===== src/rtl/instruction_fetch_unit_pkg.sv =====
// Shared constants and state encoding for the fetch stage and its instruction memory.
// Vectors follow the bit-0-is-MSB ordering used on the fetch interface.
package instruction_fetch_unit_pkg;

  localparam logic [0:31] RESET_PC_DEFAULT  = 32'h0000_0000;
  localparam int          MEM_BYTES_DEFAULT = 2048;
  localparam int          PC_STEP_DEFAULT   = 4;

  typedef enum logic {
    RUN   = 1'b0,
    FAULT = 1'b1
  } fetch_state_e;

endpackage


===== src/rtl/instruction_fetch_unit_fetch_addr_check.sv =====
// Combinational legality check for a fetch byte address.
// Legal means word aligned and inside the instruction memory.
module fetch_addr_check
  import instruction_fetch_unit_pkg::*;
#(
  parameter int MEM_BYTES = MEM_BYTES_DEFAULT
) (
  input  logic [0:31] i_addr,
  output logic        o_legal
);

  localparam logic [0:31] LAST_WORD = 32'(MEM_BYTES - 4);

  assign o_legal = (i_addr[30:31] == 2'b00) && (i_addr <= LAST_WORD);

endmodule


===== src/rtl/instruction_fetch_unit.sv =====
// Fetch stage: owns the PC, drives the instruction memory address and tags each
// returned word with its PC and a valid bit; handles stall, redirect and sticky fault.
module instruction_fetch_unit
  import instruction_fetch_unit_pkg::*;
#(
  parameter logic [0:31] RESET_PC  = RESET_PC_DEFAULT,
  parameter int          MEM_BYTES = MEM_BYTES_DEFAULT,
  parameter int          PC_STEP   = PC_STEP_DEFAULT
) (
  input  logic        clk,
  input  logic        reset,
  input  logic        stall,
  input  logic        redirect_valid,
  input  logic [0:31] redirect_target,
  output logic [0:31] mem_address,
  input  logic [0:31] mem_instruction,
  output logic [0:31] fetch_instr,
  output logic [0:31] fetch_pc,
  output logic        fetch_valid,
  output logic        fetch_fault,
  output logic [0:31] fetch_count
);

  logic [0:31]  r_pc;
  logic [0:31]  r_resp_pc;
  logic         r_resp_valid;
  fetch_state_e r_st;
  logic [0:31]  r_cnt;

  logic [0:31]  w_pc_next;
  logic [0:31]  w_resp_pc_next;
  logic         w_resp_valid_next;
  fetch_state_e w_st_next;
  logic [0:31]  w_cnt_next;

  logic         w_tgt_legal;
  logic         w_pc_legal;
  logic         w_fetch_valid;

  fetch_addr_check #(.MEM_BYTES(MEM_BYTES)) u_tgt_check (
    .i_addr  (redirect_target),
    .o_legal (w_tgt_legal)
  );

  fetch_addr_check #(.MEM_BYTES(MEM_BYTES)) u_pc_check (
    .i_addr  (r_pc),
    .o_legal (w_pc_legal)
  );

  // A redirect squashes the word currently on the memory bus.
  assign w_fetch_valid = r_resp_valid && !redirect_valid && (r_st == RUN);

  always_comb begin
    mem_address = r_pc;
    if (r_st == FAULT)       mem_address = r_resp_pc;
    else if (redirect_valid) mem_address = redirect_target;
    else if (stall)          mem_address = r_resp_pc;
  end

  always_comb begin
    w_pc_next         = r_pc;
    w_resp_pc_next    = r_resp_pc;
    w_resp_valid_next = r_resp_valid;
    w_st_next         = r_st;
    w_cnt_next        = r_cnt;

    if (w_fetch_valid && !stall) w_cnt_next = r_cnt + 32'd1;

    case (r_st)
      RUN: begin
        if (redirect_valid) begin
          if (w_tgt_legal) begin
            w_resp_pc_next    = redirect_target;
            w_resp_valid_next = 1'b1;
            w_pc_next         = redirect_target + 32'(PC_STEP);
          end else begin
            w_st_next         = FAULT;
            w_resp_valid_next = 1'b0;
          end
        end else if (!stall) begin
          // Sequential wrap past memory end is caught here rather than silently.
          if (w_pc_legal) begin
            w_resp_pc_next    = r_pc;
            w_resp_valid_next = 1'b1;
            w_pc_next         = r_pc + 32'(PC_STEP);
          end else begin
            w_st_next         = FAULT;
            w_resp_valid_next = 1'b0;
          end
        end
      end
      FAULT: begin
        w_resp_valid_next = 1'b0;
      end
      default: begin
        w_st_next = FAULT;
      end
    endcase
  end

  always_ff @(posedge clk) begin
    if (reset) begin
      r_pc         <= RESET_PC;
      r_resp_pc    <= RESET_PC;
      r_resp_valid <= 1'b0;
      r_st         <= RUN;
      r_cnt        <= 32'd0;
    end else begin
      r_pc         <= w_pc_next;
      r_resp_pc    <= w_resp_pc_next;
      r_resp_valid <= w_resp_valid_next;
      r_st         <= w_st_next;
      r_cnt        <= w_cnt_next;
    end
  end

  assign fetch_instr = mem_instruction;
  assign fetch_pc    = r_resp_pc;
  assign fetch_valid = w_fetch_valid;
  assign fetch_fault = (r_st == FAULT);
  assign fetch_count = r_cnt;

endmodule


===== config.mk =====
export PLATFORM = ihp-sg13g2
export DESIGN_NAME = instruction_fetch_unit
export DESIGN_NICKNAME = d
export VERILOG_FILES = /design/src/rtl/instruction_fetch_unit_pkg.sv /design/src/rtl/instruction_fetch_unit_fetch_addr_check.sv /design/src/rtl/instruction_fetch_unit.sv
export SDC_FILE = /design/constraint.sdc
export NUM_CORES = 1
export LEC_CHECK = 0
export CAP_MARGIN = 20
export CORE_MARGIN = 24
export CORE_UTILIZATION = 65
export DETAILED_ROUTE_END_ITERATION = 12
export DONT_BUFFER_PORTS = 1
export PLACE_DENSITY = 0.93
export SLEW_MARGIN = 20
export SYNTH_ARGS = -nofsm -noshare
export SYNTH_HDL_FRONTEND = slang
export SYNTH_HIERARCHICAL = 1
export SYNTH_SLANG_ARGS = --single-unit
export TNS_END_PERCENT = 5

===== constraint.sdc =====
create_clock -name clk -period 2.54 [get_ports clk]
set_input_delay 0.508 -clock clk [delete_from_list [all_inputs] [get_ports clk]]
set_output_delay 0.508 -clock clk [all_outputs]
set_load 0.005 [all_outputs]

Word-level counts from Yosys, hierarchy flattened
Index checks and enable logic that the tools add are counted.
- register bits after elaboration: 98
- input port bits: 68
- output and inout port bits: 130
- logic and storage cells: 46
- add/sub/neg operators: 3
- order comparisons: 2
- equality and inequality tests: 3
- mux-type cells: 21
- bitwise logic cells: 1
- reductions and logical operators: 11
- operator list (kind ; number):
    32-bit 2-to-1 mux ; 11
    32-bit by 3-bit adder with 32-bit output, second input constant ; 2
    32-bit by 11-bit less-or-equal comparator with 1-bit output, second input constant ; 2
    32-bit by 1-bit adder with 32-bit output, second input constant ; 1
    1-bit 2-to-1 mux ; 9
    1-bit logical AND ; 5
    2-bit logical NOT ; 2
    2-bit by 1-bit inequality test with 1-bit output, second input constant ; 2
    4-bit AND reduction ; 1
    3-bit inequality test, second input constant ; 1
    1-bit logical NOT ; 2
    1-bit case mux with 2 select lines ; 1
    2-bit nonzero test ; 1
    1-bit inverter ; 1

Logic depth before layout (Yosys ltp)
Gate-level depths: netlist of the first run.
- depth in word-level cells: 6
- mapped depth: 12
- depth with buffers taken out: 9

Hierarchy
The synthesis of the first run kept the hierarchy.
- modules (own cells, without submodules) (module ; times used ; cells an instance ; area each (µm²) ; sequential area each (µm²)):
    instruction_fetch_unit ; 1 ; 799 ; 11491.0 ; 4800.9
    fetch_addr_check ; 2 ; 9 ; 121.6 ; 0.0

Least setup slack after synthesis of the first run
Ideal clock, no wire load.
- path type: input to output
- from: in redirect_valid
- to: out mem_address[0] in the netlist's numbering
- data arrival time: 1435 ps
- data required time: 2032 ps
- path slack: 597 ps
- stages on the path: 8
- path buffers: 6
- cell sequence: buf_8 buf_4 buf_2 buf_2 buf_2 buf_1 a22oi_1 o21ai_1
- word-level cells in the longest chain between the ends: 2
- ends and longest elaborated chain (element ; RTL line ; source):
    start: declaration ; instruction_fetch_unit.sv:13 ; input logic redirect_valid,
    32-bit 2-to-1 mux ; instruction_fetch_unit.sv:56 ; else if (redirect_valid) mem_address = redirect_target;
    32-bit 2-to-1 mux ; instruction_fetch_unit.sv:55 ; if (r_st == FAULT) mem_address = r_resp_pc;
    end: declaration ; instruction_fetch_unit.sv:15 ; output logic [0:31] mem_address,
Every way passes these cells.

Final worst setup path of the first run
- from: reg r_st, in the netlist fetch_fault
- to: out mem_address[31] in the netlist's numbering
- word-level cells in the longest chain between the ends: 1
- ends and longest elaborated chain (element ; RTL line ; source):
    start: declaration ; instruction_fetch_unit.sv:27 ; fetch_state_e r_st;
    start signal: assignment ; instruction_fetch_unit.sv:112 ; r_st <= w_st_next;
    32-bit 2-to-1 mux ; instruction_fetch_unit.sv:55 ;
Every way passes these cells.

==> results of run 1 <==
-- flip-flops by register name, indices dropped and copies added (netlist names) --
signal / cells
r_resp_valid: 1
fetch_count: 32
fetch_fault: 1
fetch_pc: 32
r_pc: 32
-- through the flow --
| stage | power (mW) | worst slack [ps] |
|---|---|---|
| finish | 3.49 | 473 |
| floorplan | 2.53 | 597 |
| global route | 3.62 | 278 |
| CTS | 3.50 | 438 |
| global placement | 2.59 | 479 |
| detailed placement | 2.60 | 354 |
-- how the worst min path moves through the flow --
stage	from	end	slack (ps)	cells past startpoint
finish	reset	fetch_count[22]	220	1
global route	reset	fetch_count[22]	230	1
CTS	reset	fetch_count[22]	230	1
detailed placement	r_pc[21]	r_pc[21]	310	2
global placement	r_pc[27]	r_pc[27]	300	2
floorplan	r_pc[21]	r_pc[21]	280	2
-- where the power goes --
| group | total [mW] | internal, mW | switching [mW] |
|---|---|---|---|
| Sequential | 2.24 | 2.18 | 0.0547 |
| Combinational | 0.355 | 0.127 | 0.228 |
| Clock | 0.897 | 0.493 | 0.404 |
-- metal layers --
metal / global-route usage / vias up / share of wire
Metal1: - / 2931 / -
Metal2: 0.274 / 2823 / 0.48
Metal3: 0.169 / 369 / 0.44
Metal4: 0.00871 / 16 / 0.072
Metal5: 0 / - / 0.0032
-- logic make-up (layout without fill, tap and decap cells) --
group / count (synthesis) / count (layout) / share of synthesized area
and+or+nand+nor: 379 / 379 / 0.286
AOI/OAI and AO/OA: 153 / 153 / 0.127
buffers and inverters: 113 / 98 / 0.0758
DFF: 98 / 98 / 0.409
muxes: 38 / 38 / 0.0588
xor gates and xnor gates: 35 / 35 / 0.0433
other: 1 / 98 / 0.000619
-- cell type report --
type                       instances  area [um2]
sequential                        98        4800
fill                             780        4720
tie                               98         711
multi-input combinational        605        6040
clock buffer                      17         392
timing repair buffer              55         403
inverter                          12        65.3
clock inverter                    14        76.2
-- critical path: stages (launching register included) --
cell      delay [ps]
dfrbpq_1         220
buf_1            200
nand2b_1         400
buf_1            230
nand2_1           80
o21ai_1           80
-- placed cells by master (no fill, tap or decap), types with 6 or more instances in the layout --
| cell type | netlist | final |
|---|---|---|
| a21oi_1 | 36 | 36 |
| mux2_1 | 38 | 38 |
| buf_1 | 79 | 53 |
| nand3_1 | 43 | 43 |
| nor3_1 | 35 | 35 |
| or3_1 | 8 | 8 |
| o21ai_1 | 74 | 74 |
| and2_1 | 21 | 21 |
| nor4_2 | 7 | 7 |
| nand2_1 | 89 | 89 |
| nand4_1 | 20 | 20 |
| nand3b_1 | 8 | 8 |
| or2_1 | 6 | 6 |
| xnor2_1 | 12 | 12 |
| tiehi | 1 | 98 |
| and3_1 | 6 | 6 |
| dfrbpq_1 | 98 | 98 |
| nand2b_1 | 12 | 12 |
| nor4_1 | 11 | 11 |
| nor2_1 | 103 | 103 |
| buf_8 | 2 | 16 |
| inv_1 | 12 | 26 |
| a22oi_1 | 36 | 36 |
| xor2_1 | 23 | 23 |
==> flow_metrics.tcl, run 1 <==
set metrics [dict create \
    cts-resized-gates 0 \
    rr_worst_depth 10 \
    io_pins 198 \
    taps 0 \
    dp_hpwl_mm 21.4 \
    period_share 0.814 \
    drc 0 \
    final_net_count 955 \
    finalSetupViolCount 0 \
    r2r-start "r_pc[8]" \
    area.growth.synth_to_final_pct 6.40 \
    synthCells 817 \
    synthDistinctLibCells 33 \
    cts-root-buf "buf_4" \
    core_um2 17200 \
    tightestPinTransition_ps 436 \
    cts_tree "built" \
    initial_utilization 0.682 \
    fin_util 0.725 \
    dpl_cell_area_um2 12000 \
    max_slew_margin 0.826 \
    yosysMostFrequentCell "nor2_1" \
    clock_latency_ps 350 \
    ir_worst_vdd_uv 2960 \
    worst-setup-path-type "register to primary output" \
    r2r_setup_slack_ps 610 \
    rsz0062_at_grt "no" \
    syn_area_per_cell_um2 14.4 \
    clk_path_buf_depth 2 \
    htreeDepth 4 \
    grt_pass1_vias 5757 \
    design_area_um2 12500 \
    final_cells 899 \
    wire_per_inst_um 30.3 \
    fmax_mhz 484 \
    die_h_um 182 \
    synth_commonest_cells "nor2_1 (103), dfrbpq_1 (98), nand2_1 (89), buf_1 (79), o21ai_1 (74)" \
    fanout_violations 1 \
    wl_metal2_mm 13.1 \
    min_path_type "primary input to register" \
    crit_path_start "fetch_fault" \
    drt_first_pass_iters 5 \
    crit_path_start_kind "register" \
    drive_above_1_share 0.0311 \
    drt-total-wl_mm 27.2 \
    hold_ws_ps 223 \
    gp_congestion 0.576 \
    yosysTopAreaCellShare 0.409 \
    wl_metal4_mm 1.96 \
    synth_seq_cells 98 \
    drtIter0Drc 657 \
    finalSetupTns_ps 0 \
    netlist_area_um2 11700 \
    grt_max_degree 105 \
    ant_nets 0 \
    die-area_um2 33300 \
    vias 6139 \
    skew_ps 8.87 \
    wl_metal3_mm 12.1 \
    min_period_ps 2070 \
    regToRegEndpoint "r_pc[3]" \
    violations "max-fanout violations" \
    arrival_ps 1560 \
    cp-endpoint "mem_address[31]" \
    port_buffers 0 \
    max_cap_violations 0 \
    post-cts-setup-buffers 0 \
    crit_fanout 8 \
    path_clk_slew_ps 40 \
    dpl.cell_count 868 \
    grt_pass1_wl_mm 42.0 \
    cts_sinks 98 \
    die_x_um 182 \
    grt-ovfl-total 0 \
    postCtsHoldBufs 0 \
    cp-end-kind "primary output" \
    slew_viol_final 0 \
    antenna_found_initial 0 \
    synth.area.top_cells "dfrbpq_1 (41%), nor2_1 (6.4%), mux2_1 (5.9%)" \
    ys_seq_area_frac 0.409 \
    routed_via_density 6.83 \
    cts_buffers 17 \
    antenna_cells 0 \
    synth_warnings 5 \
    cp.required_ps 2030 \
    ys_dominant_reg_cell "dfrbpq_1" \
    grt.total_usage 0.110 \
    hold_viol 0 \
    pwr_density_cell_nw_per_um2 279 \
    power_leakage_nw 356 \
    status "complete, but fails checks" \
    fp-row-count 34 \
    synth_area_leader_cell "dfrbpq_1" \
]
No activity file was read; power rests on OpenSTA's default activity.
==> run 2: changes to the inputs <==
--- a/config.mk
+++ b/config.mk
@@ -7,10 +7,10 @@
 export LEC_CHECK = 0
 export CAP_MARGIN = 20
 export CORE_MARGIN = 24
-export CORE_UTILIZATION = 65
+export CORE_UTILIZATION = 58
 export DETAILED_ROUTE_END_ITERATION = 12
 export DONT_BUFFER_PORTS = 1
-export PLACE_DENSITY = 0.93
+export PLACE_DENSITY = 0.88
 export SLEW_MARGIN = 20
 export SYNTH_ARGS = -nofsm -noshare
 export SYNTH_HDL_FRONTEND = slang
==> constraint.sdc (replaced) <==
create_clock -name clk -period 1.78 [get_ports clk]
set_input_delay 0.356 -clock clk [delete_from_list [all_inputs] [get_ports clk]]
set_output_delay 0.356 -clock clk [all_outputs]
set_load 0.005 [all_outputs]
==> flow_metrics.tcl, run 2 (synthesis results as in run 1) <==
set metrics [dict create \
    cts-resized-gates 0 \
    mostFrequentLayoutCell "nor2_1" \
    dp_hpwl_mm 20.4 \
    core_um2 19300 \
    grt.total_usage 0.0969 \
    finalSetupTns_ps 0 \
    final_cell_mix "nor2_1 (103), dfrbpq_1 (98), tiehi (98)" \
    r2r-start "r_pc[8]" \
    htreeDepth 4 \
    cts_tree "built" \
    hold_viol 0 \
    grt_max_degree 105 \
    area.growth.synth_to_final_pct 11.1 \
    crit_fanout 8 \
    crit_path_start "r_pc[8]" \
    cts-root-buf "buf_8" \
    final_cells 919 \
    clock_latency_ps 300 \
    post-cts-setup-buffers 0 \
    min-delay-start "reset" \
    period_share 0.941 \
    final_net_count 975 \
    postCtsHoldBufs 0 \
    arrival_ps 1830 \
    drive_above_1_share 0.0435 \
    drc 0 \
    io_pins 198 \
    cts_sinks 98 \
    clk_path_buf_depth 2 \
    cp_slowest_cell "dfrbpq_1" \
    antenna_found_initial 0 \
    violations "max-fanout violations" \
    grt_pass1_vias 5568 \
    ir_worst_vdd_uv 4690 \
    drtIter0Drc 482 \
    rsz0062_at_grt "no" \
    setup_ws_ps 105 \
    antenna_cells 0 \
    crit_path_cell_trace "nor4_2 > nand4_1 > nor2_1 > nand2b_1 > o21ai_1 > buf_1 > buf_2 > buf_1 > nor2_1 > nor3_1" \
    tightestPinTransition_ps 324 \
    die_x_um 190 \
    die_h_um 190 \
    skew_ps 7.15 \
    hold_ws_ps 122 \
    cts_buffers 17 \
    grt_pass1_wl_mm 40.3 \
    ant_nets 0 \
    drt_first_pass_iters 5 \
    fanout_violations 1 \
    max_slew_margin 0.871 \
    max_cap_violations 0 \
    pwr_density_cell_nw_per_um2 443 \
    crit_path_start_kind "register" \
    max_stage_delay_ps 230 \
    dpl_cell_area_um2 12200 \
    slew_viol_final 0 \
    finalSetupViolCount 0 \
    routed_via_density 6.43 \
    grt-ovfl-total 0 \
    port_buffers 0 \
    pre_cts_slack_ps 3.20 \
    cp-end-kind "register" \
    wire_per_inst_um 28.6 \
    drt-total-wl_mm 26.3 \
    min_period_ps 1670 \
    fmax_mhz 597 \
    fp-row-count 36 \
    worst-setup-path-type "register to register" \
    path_clk_slew_ps 30 \
    design_area_um2 13000 \
    dpl.cell_count 888 \
    gp_congestion 0.558 \
    initial_utilization 0.607 \
    status "complete, but fails checks" \
    finalPower_mw 5.77 \
    vias 5911 \
    min_path_type "primary input to register" \
    fin_util 0.675 \
    cp.required_ps 1940 \
    die-area_um2 36200 \
    taps 0 \
    power_leakage_nw 456 \
]
## run 2: metal layers
metal,routed length [um],global-route usage,vias up
Metal1,-,-,2972
Metal3,12000,0.154,268
Metal2,12900,0.240,2665
Metal4,1320,0.00294,6
Metal5,13,0,-
## run 2: report_power, final
part | internal (mW) | total (mW) | switching [mW]
combinational | 0.195 | 0.510 | 0.314
clock | 1.37 | 2.07 | 0.696
sequential | 3.12 | 3.20 | 0.0768
## run 2: final timing paths
path,slack [ps],depth (start not counted),to
max,110,10,fetch_pc[0]
min,120,1,r_pc[3]
min reg2reg,330,2,r_pc[21]
max reg2reg,110,10,fetch_pc[0]
## run 2: layout make-up
class                      instances  area, um2
fill                             946       6290
multi-input combinational        605       6040
sequential                        98       4800
clock buffer                      17        749
tie                               98        711
timing repair buffer              75        601
clock inverter                    14       76.2
inverter                          12       65.3
## run 2: critical path: cells and delay by family (launching register included)
kind            cells  cell delay (ps)
simple gates        6              680
buf+inv             3              420
flops               1              230
compound gates      1              210
==> run 3: changes to the inputs <==
--- a/config.mk
+++ b/config.mk
@@ -10,7 +10,7 @@
 export CORE_UTILIZATION = 58
 export DETAILED_ROUTE_END_ITERATION = 12
 export DONT_BUFFER_PORTS = 1
-export PLACE_DENSITY = 0.88
+export PLACE_DENSITY = 0.84
 export SLEW_MARGIN = 20
 export SYNTH_ARGS = -nofsm -noshare
 export SYNTH_HDL_FRONTEND = slang
==> flow_metrics.tcl, run 3 (synthesis results as in run 1) <==
set metrics [dict create \
    status "complete, but fails checks" \
    violations "max-fanout violations" \
    crit_path_start_kind "register" \
    min_path_type "primary input to register" \
    dpl_cell_area_um2 12300 \
    clk_path_buf_depth 2 \
    pwr_density_cell_nw_per_um2 443 \
    p_comb_frac 0.092 \
    period_share 0.944 \
    hold_viol 0 \
    grt-ovfl-total 0 \
    p_int_mw 4.70 \
    final_net_count 977 \
    cts_tree "built" \
    grt_max_degree 105 \
    wire_per_inst_um 30.3 \
    fanout_violations 1 \
    r2r-start "r_pc[12]" \
    power_frac_clock 0.357 \
    fp-row-count 36 \
    crit_fanout 8 \
    cts-root-buf "buf_8" \
    antenna_found_initial 0 \
    final_cell_mix "nor2_1 (103), dfrbpq_1 (98), tiehi (98)" \
    grt_pass1_wl_mm 43.1 \
    ir_worst_vdd_uv 8850 \
    port_buffers 0 \
    drtIter0Drc 545 \
    grt.total_usage 0.104 \
    wl_metal2_mm 13.4 \
    die_x_um 190 \
    cts_buffers 17 \
    io_pins 198 \
    arrival_ps 1840 \
    max_cap_violations 0 \
    power_leakage_nw 458 \
    antenna_cells 0 \
    drc 0 \
    htreeDepth 4 \
    ant_nets 0 \
    taps 0 \
    gp_congestion 0.569 \
    finalSetupTns_ps 0 \
    worst-setup-path-type "register to register" \
    area.growth.synth_to_final_pct 11.6 \
    clock_latency_ps 300 \
    cp-end-kind "register" \
    p_sw_frac 0.190 \
    crit_path_start "r_pc[12]" \
    dp_hpwl_mm 21.5 \
    drive_above_1_share 0.0489 \
    cp.required_ps 1940 \
    finalSetupViolCount 0 \
    wl_metal3_mm 12.4 \
    routed_via_density 6.70 \
    mostFrequentLayoutCell "nor2_1" \
    path_clk_slew_ps 30 \
    design_area_um2 13100 \
    pre_cts_slack_ps -22.9 \
    grt_pass1_vias 6006 \
    tightestPinTransition_ps 278 \
    drt-total-wl_mm 27.9 \
    die_h_um 190 \
    skew_ps 8.56 \
    core_um2 19300 \
    vias 6167 \
    max_slew_margin 0.889 \
    die-area_um2 36200 \
    min-delay-start "reset" \
    slew_viol_final 0 \
    min_period_ps 1680 \
    initial_utilization 0.607 \
    p_seq_frac 0.551 \
    cts_sinks 98 \
    drt_first_pass_iters 5 \
    wl_metal4_mm 2.12 \
    rsz0062_at_grt "no" \
    fmax_mhz 595 \
    setup_ws_ps 99.3 \
    postCtsHoldBufs 0 \
    p_switching_mw 1.10 \
]
## run 3: changes by cell type in the layout (fill, tap and decap cells not counted)
cell   delta
buf_2     +2
buf_8     +2
buf_4     +1
buf_1     -3
## run 3: path summary, 6_finish.rpt
path | endpoint | slack (ps) | cells after the start
max | r_pc[6] | 100 | 10
min reg2reg | fetch_pc[3] | 340 | 2
max reg2reg | r_pc[6] | 100 | 10
min | r_pc[3] | 120 | 1
## run 3: timing repair
| item | in CTS | in global routing |
|---|---|---|
| resized for setup | 0 | 2 |
| setup buffers | 0 | 0 |
| endpoints found under the setup margin | 0 | 11 |
## run 3: power by group through the flow
stage	sequential, mW	combinational [mW]	clock [mW]
after global routing	3.21	0.593	2.19
after detailed placement	3.23	0.516	0
after floorplan	3.19	0.422	0
final	3.20	0.531	2.07
after global placement	3.23	0.503	0
after CTS	3.20	0.522	2.10
## run 3: area by class of cell
type                    count  area, um2
repair buffers             77        659
clock inverters            14       76.2
inverters                  12       65.3
clock buffers              17        749
flip-flops and latches     98       4800
fillers                   952       6230
multi-input cells         605       6040
tie cells                  98        711
## run 3: per-stage QoR
step / cells / hold slack (ps) / util / power, mW
6_report: 921 / 123 / 0.678 / 5.80
3_3_place_gp: 890 / 312 / 0.635 / 3.73
2_1_floorplan: 914 / 277 / - / 3.61
5_1_grt: 921 / 148 / 0.678 / 6.00
4_1_cts: 921 / 145 / 0.677 / 5.82
3_5_place_dp: 890 / 324 / 0.635 / 3.74
## run 3: worst max-delay path: stages, from the launching register on
cell	delay (ps)
dfrbpq_1	240
nor4_2	190
nand4_1	170
nor2_1	120
nand2b_1	90
o21ai_1	150
buf_2	160
buf_8	100
nand3b_1	120
mux2_1	160
o21ai_1	40
## run 3: layer usage
metal,GRT usage,part of all wire,vias to the layer above
Metal1,-,-,2977
Metal4,0.00589,0.076,6
Metal2,0.256,0.48,2835
Metal5,0,0.0016,-
Metal3,0.163,0.44,349
